==> src/rtl/b_bus_arbiter.sv <==
// B-bus source arbiter: grants one of three requesters for a len+1 beat burst, then one grounded GAP cycle.
// Optional feature: define B_BUS_ARB_RR_EN for round-robin arbitration (default build is fixed priority 0>1>2).
module b_bus_arbiter #(
   parameter int LEN_W = 3
) (
   input  logic               clk,
   input  logic               rst,
   input  logic [2:0]         req,
   input  logic [3*LEN_W-1:0] req_len,
   output logic [2:0]         gnt,
   output logic [1:0]         b_sel,
   output logic               busy,
   output logic [2:0]         done
);

   localparam logic [1:0] SEL_GROUND = 2'b01;

   typedef enum logic [1:0] {IDLE, GRANT, GAP} state_t;

   state_t           state, state_nxt;
   logic [LEN_W-1:0] cnt, cnt_nxt, win_len;
   logic [2:0]       gnt_nxt, win_gnt;
   logic [1:0]       b_sel_nxt, win_sel, winner;
`ifdef B_BUS_ARB_RR_EN
   logic [1:0]       last, last_nxt;
`endif

   // Later assignments take precedence, so each list is written lowest priority first.
   always_comb begin
      winner = 2'd0;
`ifdef B_BUS_ARB_RR_EN
      case (last)
         2'd0: begin
            if (req[0]) winner = 2'd0;
            if (req[2]) winner = 2'd2;
            if (req[1]) winner = 2'd1;
         end
         2'd1: begin
            if (req[1]) winner = 2'd1;
            if (req[0]) winner = 2'd0;
            if (req[2]) winner = 2'd2;
         end
         default: begin
            if (req[2]) winner = 2'd2;
            if (req[1]) winner = 2'd1;
            if (req[0]) winner = 2'd0;
         end
      endcase
`else
      if (req[2]) winner = 2'd2;
      if (req[1]) winner = 2'd1;
      if (req[0]) winner = 2'd0;
`endif
      case (winner)
         2'd1: begin
            win_len = req_len[LEN_W +: LEN_W];
            win_gnt = 3'b010;
            win_sel = 2'b11;
         end
         2'd2: begin
            win_len = req_len[2*LEN_W +: LEN_W];
            win_gnt = 3'b100;
            win_sel = 2'b01;
         end
         default: begin
            win_len = req_len[0 +: LEN_W];
            win_gnt = 3'b001;
            win_sel = 2'b00;
         end
      endcase
   end

   always_comb begin
      state_nxt = state;
      cnt_nxt   = cnt;
      gnt_nxt   = gnt;
      b_sel_nxt = b_sel;
      done      = 3'b000;
`ifdef B_BUS_ARB_RR_EN
      last_nxt  = last;
`endif
      case (state)
         IDLE, GAP: begin
            state_nxt = IDLE;
            gnt_nxt   = 3'b000;
            b_sel_nxt = SEL_GROUND;
            if (|req) begin
               state_nxt = GRANT;
               cnt_nxt   = win_len;
               gnt_nxt   = win_gnt;
               b_sel_nxt = win_sel;
`ifdef B_BUS_ARB_RR_EN
               last_nxt  = winner;
`endif
            end
         end
         GRANT: begin
            // The last beat is the one where cnt has reached zero; the bus is grounded next cycle.
            if (cnt == '0) begin
               done      = gnt;
               state_nxt = GAP;
               gnt_nxt   = 3'b000;
               b_sel_nxt = SEL_GROUND;
            end else begin
               cnt_nxt = cnt - LEN_W'(1);
            end
         end
         default: begin
            state_nxt = IDLE;
            gnt_nxt   = 3'b000;
            b_sel_nxt = SEL_GROUND;
         end
      endcase
   end

   always_ff @(posedge clk) begin
      if (rst) begin
         state <= IDLE;
         cnt   <= '0;
         gnt   <= 3'b000;
         b_sel <= SEL_GROUND;
`ifdef B_BUS_ARB_RR_EN
         last  <= 2'd2;
`endif
      end else begin
         state <= state_nxt;
         cnt   <= cnt_nxt;
         gnt   <= gnt_nxt;
         b_sel <= b_sel_nxt;
`ifdef B_BUS_ARB_RR_EN
         last  <= last_nxt;
`endif
      end
   end

   assign busy = (state != IDLE);

endmodule

==> config.mk <==
export PLATFORM = asap7
export DESIGN_NAME = b_bus_arbiter
export DESIGN_NICKNAME = d
export VERILOG_FILES = /design/src/rtl/b_bus_arbiter.sv
export SDC_FILE = /design/constraint.sdc
export NUM_CORES = 1
export LEC_CHECK = 0
export BUFFER_PORTS_ARGS = -buffer_cell BUFx2_ASAP7_75t_R
export CORE_MARGIN = 1.5
export CORE_UTILIZATION = 54
export CORNER = WC
export CTS_BUF_LIST = BUFx8_ASAP7_75t_R BUFx16f_ASAP7_75t_R
export CTS_CLUSTER_DIAMETER = 40
export DETAILED_ROUTE_END_ITERATION = 6
export MAX_ROUTING_LAYER = M5
export PLACE_DENSITY = 0.93
export SLEW_MARGIN = 20
export SYNTH_ARGS = -nofsm -noshare
export SYNTH_HDL_FRONTEND = slang
export SYNTH_SLANG_ARGS = --single-unit
==> constraint.sdc <==
# times in ps, capacitances in fF
create_clock -name clk -period 970 [get_ports clk]
set_input_delay 145.5 -clock clk [delete_from_list [all_inputs] [get_ports clk]]
set_output_delay 145.5 -clock clk [all_outputs]
set_load 0.5 [all_outputs]
==> results of run 1 <==
## power by group through the flow
stage	clock network, uW	registers, uW	logic, uW
global placement	0	12.2	9.15
global route	12.3	12.2	9.74
CTS	11.9	12.1	9.28
finish	11.8	12.1	9.26
floorplan	0	11.4	10.2
detailed placement	0	12.3	9.23
## registers in the layout (all words and copies together), names as in the netlist
name,count
cnt,3
gnt,3
state,2
b_sel,1
## stage by stage
| stage | worst slack [ps] | instance area [sq um] | power, uW | std cells |
|---|---|---|---|---|
| detailed placement | 553 | 10.9 | 21.5 | 119 |
| CTS | 486 | 11.4 | 33.3 | 123 |
| finish | 487 | 11.4 | 33.1 | 123 |
| global route | 474 | 11.4 | 34.2 | 123 |
| global placement | 560 | 10.9 | 21.4 | 119 |
| floorplan | 598 | 9.59 | 21.6 | 75 |
## area by class of cell
cell class / count / area [sq um]
clock inverters: 1 / 0.0583
clock buffers: 3 / 0.525
fillers: 90 / 5.39
flip-flops and latches: 9 / 2.62
well taps: 30 / 0.875
inverters: 11 / 0.539
repair buffers: 22 / 1.60
multi-input cells: 47 / 5.22
## worst max path at each step
stage	end	from	cells after the start	slack [ps]
after global placement	done[2]	state[1]$_SDFFE_PP0P_	4	560
after global routing	done[0]	state[1]$_SDFFE_PP0P_	4	474
after CTS	done[0]	state[1]$_SDFFE_PP0P_	4	486
after detailed placement	done[0]	state[1]$_SDFFE_PP0P_	4	553
after floorplan	cnt[1]$_SDFFE_PP0P_	req[0]	6	598
final	done[0]	state[1]$_SDFFE_PP0P_	4	487
## cell usage after synthesis, drive strengths merged
cell type	count
DFFHQN	9
NOR2	7
NAND3	1
OA33	1
NAND2	6
AND2	3
OR4	2
INV	11
AO21	3
OA31	2
AOI21	1
OA21	3
OAI21	1
AO31	1
AND3	4
OA211	3
AO32	6
BUF	8
OR3	3
## per-layer routing
metal  routed length, um  vias up  GRT usage
M7                     0        -          -
M6                     0        0          -
M5                    18        0     0.0450
M4                    23       13     0.0164
M3                    81       63     0.0858
M2                    63      367     0.0964
M1                     -      294          -
## cell families (layout without fill, tap and decap cells)
group	after synthesis	after routing	share of synthesized area
simple gates	26	26	0.266
compound gates	21	21	0.278
buf+inv	19	37	0.182
flops	9	9	0.274
## tightest hold or removal path: stages, from the launching register on
cell      delay (ps)
DFFHQNx1          78
NAND2x1           16
AO21x1            30
==> qor.yml, run 1 <==
power_frac_comb: 0.280
crit_fanout: 7
r2r_slack_ps: 612
vias_per_cell: 5.99
slew_violations: 0
dieHeight_um: 7.21
grt_usage: 0.0639
layout_common_cells: "BUFx2, INVx1, DFFHQNx1, NOR2x1"
p_sw_frac: 0.280
setup_viol: 0
fin_crit_ps: 483
run_status: "finished clean"
synth_cell_types: 25
worst-path-buf-inv: 2
holdPathEnd: "b_sel[0]$_SDFFE_PP1P_"
reg2reg_depth: 4
powerDensity_nw_per_um2: 2890
netlist.area_leader.share: 0.274
drv_cap: 0
fin_skew_ps: 1.83
synth_top_cell_by_area: "DFFHQNx1"
cts_resized: 0
ant_nets: 0
slowest_stage: "DFFHQNx1"
clk_pin_slew_ps: 17
hold_buffers: 0
pwr-share-seq: 0.365
cts_buffer_depth: 2
htree_levels: 1
std_cell_rows: 15
clkSinkCount: 9
drive_gt1_frac: 0.473
max_slew.worst_pin.slew_ps: 158
clock_latency_ps: 60
slew-limit-headroom: 0.506
place_congestion: 0.559
core_sq_um: 16.8
ir_worst_vdd_v: 0.000758
syn_inst: 75
grt_pass1_wl_um: 306
startpoint_type: "flop"
io_buffers: 22
r2r-start: "state[0]$_SDFFE_PP0P_"
fmax_mhz: 2070
grt_pass1_vias: 712
r2r_end: "cnt[0]$_SDFFE_PP0P_"
timing.setup.tns_ps: 0
worstPathCellList: "INVx1, OR3x2, NOR2x1, BUFx2"
critPathRequiredTime_ps: 825
synth.top_cells.by_area: "DFFHQNx1, BUFx6f, AO32x1"
dr.pass1.iters: 2
areaGrowthSynthToFinish_pct: 19.3
ys_seq_area_frac: 0.274
initial_core_util: 0.570
grt_overflow: 0
pin_count: 23
antenna_cells: 0
drc: 0
yosys_warnings: 1
final_common_cell: "BUFx2"
finalCritPeriodShare: 0.498
syn-cell-area_sq_um: 9.59
hold_path_class: "flop to flop"
numCtsBuffers: 3
avgSynthCellArea_sq_um: 0.128
dp_hpwl_um: 156
synth_seq_cells: 9
arrival_ps: 338
internal-power_uw: 23.7
syn-num-nets: 89
rsz0062_at_grt: "false"
whs_path_depth: 2
num_vias: 737
wl_per_cell_um: 1.51
die_area_sq_um: 52.0
utilization: 0.680
hold_violations: 0
drt_iter0_markers: 27
grt_max_degree: 12
max_stage_delay_ps: 110
crit_type: "flop to output port"
crit_family: "flip-flops"
cts_root_buf: "BUFx8"
finalNetCount: 108
endpoint_kind: "output port"
post-cts-setup-buffer-count: 0
routed_wl_um: 186
total_leakage_power_uw: 0.128
min_from: "b_sel[0]$_SDFFE_PP1P_"
cts_tree: "done"
p_sw_uw: 9.29
pwr-share-clk: 0.356
die_w_um: 7.21
hold_slack_ps: 106
No activity file was read; power rests on OpenSTA's default activity.
==> inputs of run 2 (changes only) <==
--- a/config.mk
+++ b/config.mk
@@ -7,13 +7,13 @@
 export LEC_CHECK = 0
 export BUFFER_PORTS_ARGS = -buffer_cell BUFx2_ASAP7_75t_R
 export CORE_MARGIN = 1.5
-export CORE_UTILIZATION = 54
+export CORE_UTILIZATION = 51
 export CORNER = WC
 export CTS_BUF_LIST = BUFx8_ASAP7_75t_R BUFx16f_ASAP7_75t_R
 export CTS_CLUSTER_DIAMETER = 40
 export DETAILED_ROUTE_END_ITERATION = 6
 export MAX_ROUTING_LAYER = M5
-export PLACE_DENSITY = 0.93
+export PLACE_DENSITY = 0.89
 export SLEW_MARGIN = 20
 export SYNTH_ARGS = -nofsm -noshare
 export SYNTH_HDL_FRONTEND = slang
==> constraint.sdc (replaced) <==
# times in ps, capacitances in fF
create_clock -name clk -period 450 [get_ports clk]
set_input_delay 67.5 -clock clk [delete_from_list [all_inputs] [get_ports clk]]
set_output_delay 67.5 -clock clk [all_outputs]
set_load 0.5 [all_outputs]
==> run 2 against run 1 <==
Non-clock buffer count stayed put. Clock-buffer cell count stayed put. Worst setup slack worse by 440 ps. Power is 110% higher. Cell area is 0.13% lower.
==> qor.yml, run 2 (synthesized netlist as in run 1, its figures left out) <==
run_status: "finished clean"
core_sq_um: 17.5
slew_violations: 0
hold_path_class: "input port to flop"
crit_fanout: 7
dieHeight_um: 7.34
dp_hpwl_um: 154
layout_common_cells: "BUFx2, INVx1, DFFHQNx1, NOR2x1"
worst-path-buf-inv: 2
total_power_uw: 71.1
total_leakage_power_uw: 0.128
ir_worst_vdd_v: 0.00215
worstPathCellList: "INVx1, OR3x2, NOR2x1, BUFx2"
htree_levels: 1
startpoint_type: "flop"
cts_root_buf: "BUFx8"
grt_max_degree: 12
rsz0062_at_grt: "false"
slew-limit-headroom: 0.509
r2r_end: "cnt[0]$_SDFFE_PP0P_"
crit_type: "flop to output port"
internal-power_uw: 51.0
grt_overflow: 0
drt_iter0_markers: 15
die_w_um: 7.34
post-cts-setup-buffer-count: 0
n_fill_cell: 95
fin_crit_ps: 405
critPathRequiredTime_ps: 383
place_congestion: 0.599
final_common_cell: "BUFx2"
powerDensity_nw_per_um2: 6220
timing.setup.tns_ps: 0
drive_gt1_frac: 0.462
slowest_stage: "DFFHQNx1"
cts_resized: 0
fin_skew_ps: 1.01
io_buffers: 22
top_regs: "cnt x3, gnt x3, state x2"
endpoint_kind: "output port"
min_from: "rst"
die_area_sq_um: 53.8
antenna_cells: 0
ant_nets: 0
p_sw_uw: 20.0
initial_core_util: 0.548
dr.pass1.iters: 2
whs_path_depth: 2
max_stage_delay_ps: 114
power_frac_comb: 0.279
std_cell_rows: 15
areaGrowthSynthToFinish_pct: 19.1
p_sw_frac: 0.282
fmax_mhz: 2470
finalCritPeriodShare: 0.900
pwr-share-seq: 0.367
hold_violations: 0
finalNetCount: 108
max_slew.worst_pin.slew_ps: 157
numCtsBuffers: 3
drc: 0
holdPathEnd: "gnt[0]$_SDFFE_PP0P_"
pin_count: 23
cts_tree: "done"
r2r-start: "state[0]$_SDFFE_PP0P_"
clk_pin_slew_ps: 16
hold_buffers: 0
r2r_slack_ps: 93
grt_pass1_wl_um: 306
grt_pass1_vias: 693
num_vias: 711
grt_usage: 0.0612
crit_family: "flip-flops"
reg2reg_depth: 4
clkSinkCount: 9
clock_latency_ps: 59
drv_cap: 0
cts_buffer_depth: 2
setup_viol: 0
vias_per_cell: 5.78
routed_wl_um: 190
wl_per_cell_um: 1.54
pwr-share-clk: 0.353
arrival_ps: 338
## run 2: worst max-delay path by stage
stage                     startpoint                   to  slack, ps  cells past startpoint
2_1_floorplan  state[0]$_SDFFE_PP0P_  cnt[2]$_SDFFE_PP0P_        131                      6
3_3_place_gp   state[0]$_SDFFE_PP0P_  cnt[0]$_SDFFE_PP0P_        104                      4
3_5_place_dp   state[0]$_SDFFE_PP0P_  cnt[0]$_SDFFE_PP0P_         95                      4
4_1_cts        state[1]$_SDFFE_PP0P_              done[2]         46                      4
5_1_grt        state[1]$_SDFFE_PP0P_              done[0]         35                      4
6_report       state[1]$_SDFFE_PP0P_              done[2]         45                      4
## run 2: layout make-up
type	count	area [sq um]	share of cell area
multi-input combinational	47	5.22	0.457
timing repair buffer	22	1.60	0.140
tap	30	0.875	0.0765
clock inverter	1	0.0437	0.00383
sequential	9	2.62	0.230
clock buffer	3	0.525	0.0459
inverter	11	0.539	0.0472
## run 2: per-layer routing
metal | GRT usage | part of all wire | routed length [um]
M2 | 0.0886 | 0.37 | 70
M3 | 0.0902 | 0.47 | 90
M4 | 0.0233 | 0.079 | 15
M5 | 0.0294 | 0.074 | 14
M6 | - | 0 | 0
M7 | - | 0 | 0
## run 2: worst register-to-register path: stages, from the launching register on
cell      delay, ps
DFFHQNx1        134
OA31x2           83
AO31x2           40
OA211x2          58
OA21x2           38
## run 2: stage by stage
step | setup slack [ps] | util | std cells | hold WS [ps] | instance area [sq um]
2_1_floorplan | 131 | - | 75 | 58.8 | 9.59
3_3_place_gp | 104 | 0.621 | 119 | 93.4 | 10.9
3_5_place_dp | 95.0 | 0.621 | 119 | 94.8 | 10.9
4_1_cts | 46.3 | 0.653 | 123 | 30.5 | 11.4
5_1_grt | 34.6 | 0.653 | 123 | 33.5 | 11.4
6_report | 45.0 | 0.653 | 123 | 30.4 | 11.4
## run 2: power groups by stage
| stage | Sequential [uW] | Clock [uW] | Combinational (uW) |
|---|---|---|---|
| detailed placement | 26.6 | 0 | 19.7 |
| CTS | 26.1 | 25.0 | 19.9 |
| floorplan | 24.6 | 0 | 21.9 |
| global route | 26.4 | 25.8 | 20.8 |
| global placement | 26.5 | 0 | 19.5 |
| finish | 26.1 | 25.1 | 19.9 |
==> inputs of run 3 (changes only) <==
--- a/config.mk
+++ b/config.mk
@@ -7,13 +7,14 @@
 export LEC_CHECK = 0
 export BUFFER_PORTS_ARGS = -buffer_cell BUFx2_ASAP7_75t_R
 export CORE_MARGIN = 1.5
-export CORE_UTILIZATION = 51
+export CORE_UTILIZATION = 25
 export CORNER = WC
 export CTS_BUF_LIST = BUFx8_ASAP7_75t_R BUFx16f_ASAP7_75t_R
 export CTS_CLUSTER_DIAMETER = 40
 export DETAILED_ROUTE_END_ITERATION = 6
 export MAX_ROUTING_LAYER = M5
-export PLACE_DENSITY = 0.89
+export PLACE_DENSITY = 0.55
+export SKIP_LAST_GASP = 1
 export SLEW_MARGIN = 20
 export SYNTH_ARGS = -nofsm -noshare
 export SYNTH_HDL_FRONTEND = slang
==> run 3 against run 2 <==
Global-route usage shrank 2.5 points. Clock-buffer cell count unchanged. Cell count increased by 11%. Clock power about the same. Worst hold slack improved by 0.12 ps. Combinational power barely moved. Clock skew up 0.35 ps. Critical path depth unchanged. Sequential cell count did not move. Sequential power barely moved. Critical path type unchanged. Critical endpoint unchanged. Largest power group unchanged.
==> qor.yml, run 3 (synthesized netlist as in run 1, its figures left out) <==
fmax_mhz: 2460
hold_buffers: 0
hold_path_class: "input port to flop"
total_leakage_power_uw: 0.128
dieHeight_um: 9.19
drive_gt1_frac: 0.462
vias_per_cell: 5.25
drt_iter0_markers: 30
timing.setup.tns_ps: 0
powerDensity_nw_per_um2: 6000
slowest_stage: "DFFHQNx1"
max_slew.worst_pin.slew_ps: 161
m3_length_um: 79
hold_violations: 0
crit_family: "flip-flops"
internal-power_uw: 51.0
grt_pass1_wl_um: 307
grt_pass1_vias: 703
p_sw_uw: 19.9
io_buffers: 22
pin_count: 23
dp_slack_ps: 93.1
wl_per_cell_um: 1.39
max_stage_delay_ps: 113
clk_pin_slew_ps: 16
pwr-share-seq: 0.367
placedCellCount: 133
critPathRequiredTime_ps: 383
finalWorstSetupSlack_ps: 44.0
drc: 0
dr.pass1.iters: 2
ir_worst_vdd_v: 0.00106
rsz0062_at_grt: "false"
crit_type: "flop to output port"
cts_root_buf: "BUFx8"
grt_max_degree: 12
layout_common_cells: "BUFx2, INVx1, DFFHQNx1, NOR2x1"
slew-limit-headroom: 0.498
endpoint_kind: "output port"
run_status: "finished clean"
num_vias: 719
cts_tree: "done"
arrival_ps: 339
grt_usage: 0.0365
slew_violations: 0
std_cell_rows: 22
fin_crit_ps: 406
htree_levels: 1
worstPathCellList: "INVx1, OR3x2, NOR2x1, BUFx2"
numCtsBuffers: 3
stdcell_count: 137
fin_area_sq_um: 11.8
crit_fanout: 7
p_sw_frac: 0.280
areaGrowthSynthToFinish_pct: 23.4
fin_skew_ps: 1.36
die_area_sq_um: 84.5
finalNetCount: 108
post-cts-setup-buffer-count: 0
final_common_cell: "BUFx2"
die_w_um: 9.19
placed_area_sq_um: 11.3
top_regs: "cnt x3, gnt x3, state x2"
dp_hpwl_um: 161
n_fill_cell: 188
clock_latency_ps: 59
wl_m2_um: 81
finalCritPeriodShare: 0.902
setup_viol: 0
place_congestion: 0.523
ant_nets: 0
core_sq_um: 36.6
clkSinkCount: 9
power_frac_comb: 0.277
pwr-share-clk: 0.356
worst-path-buf-inv: 2
antenna_cells: 0
cts_buffer_depth: 2
routed_wl_um: 190
grt_overflow: 0
drv_cap: 0
startpoint_type: "flop"
cts_resized: 0
wl_m4_um: 13
initial_core_util: 0.262
## run 3: layer usage
metal / global-route usage / vias to the layer above / share of wire
M6: - / 0 / 0
M2: 0.0622 / 377 / 0.43
M5: 0.0240 / 0 / 0.074
M3: 0.0455 / 35 / 0.42
M7: - / - / 0
M1: - / 294 / -
M4: 0.00756 / 13 / 0.068
## run 3: path summary, 6_finish.rpt
| path | startpoint | end | slack [ps] | cells past startpoint |
|---|---|---|---|---|
| max | state[1]$_SDFFE_PP0P_ | done[2] | 44 | 4 |
| min | rst | gnt[0]$_SDFFE_PP0P_ | 31 | 2 |
| max reg2reg | state[0]$_SDFFE_PP0P_ | cnt[0]$_SDFFE_PP0P_ | 94 | 4 |
| min reg2reg | b_sel[0]$_SDFFE_PP1P_ | b_sel[0]$_SDFFE_PP1P_ | 107 | 2 |
## run 3: cell type report
type	instances	area (sq um)	area share
sequential	9	2.62	0.222
timing repair buffer	22	1.60	0.135
inverter	11	0.539	0.0456
clock buffer	3	0.525	0.0443
tap	44	1.28	0.108
multi-input combinational	47	5.22	0.441
clock inverter	1	0.0437	0.00369
## run 3: power groups by stage
stage	Sequential, uW	Combinational (uW)	Clock [uW]
after floorplan	24.6	21.9	0
after global placement	26.5	19.7	0
after detailed placement	26.5	19.8	0
after CTS	26.1	19.8	25.3
after global routing	26.4	20.8	26.0
final	26.1	19.7	25.3
## run 3: through the flow
| step | utilization | hold slack [ps] | total power (uW) |
|---|---|---|---|
| after CTS | 0.324 | 30.3 | 71.2 |
| after floorplan | - | 58.8 | 46.4 |
| after global placement | 0.308 | 93.6 | 46.2 |
| after detailed placement | 0.308 | 94.6 | 46.3 |
| final | 0.324 | 30.5 | 71.0 |
| after global routing | 0.324 | 31.4 | 73.1 |
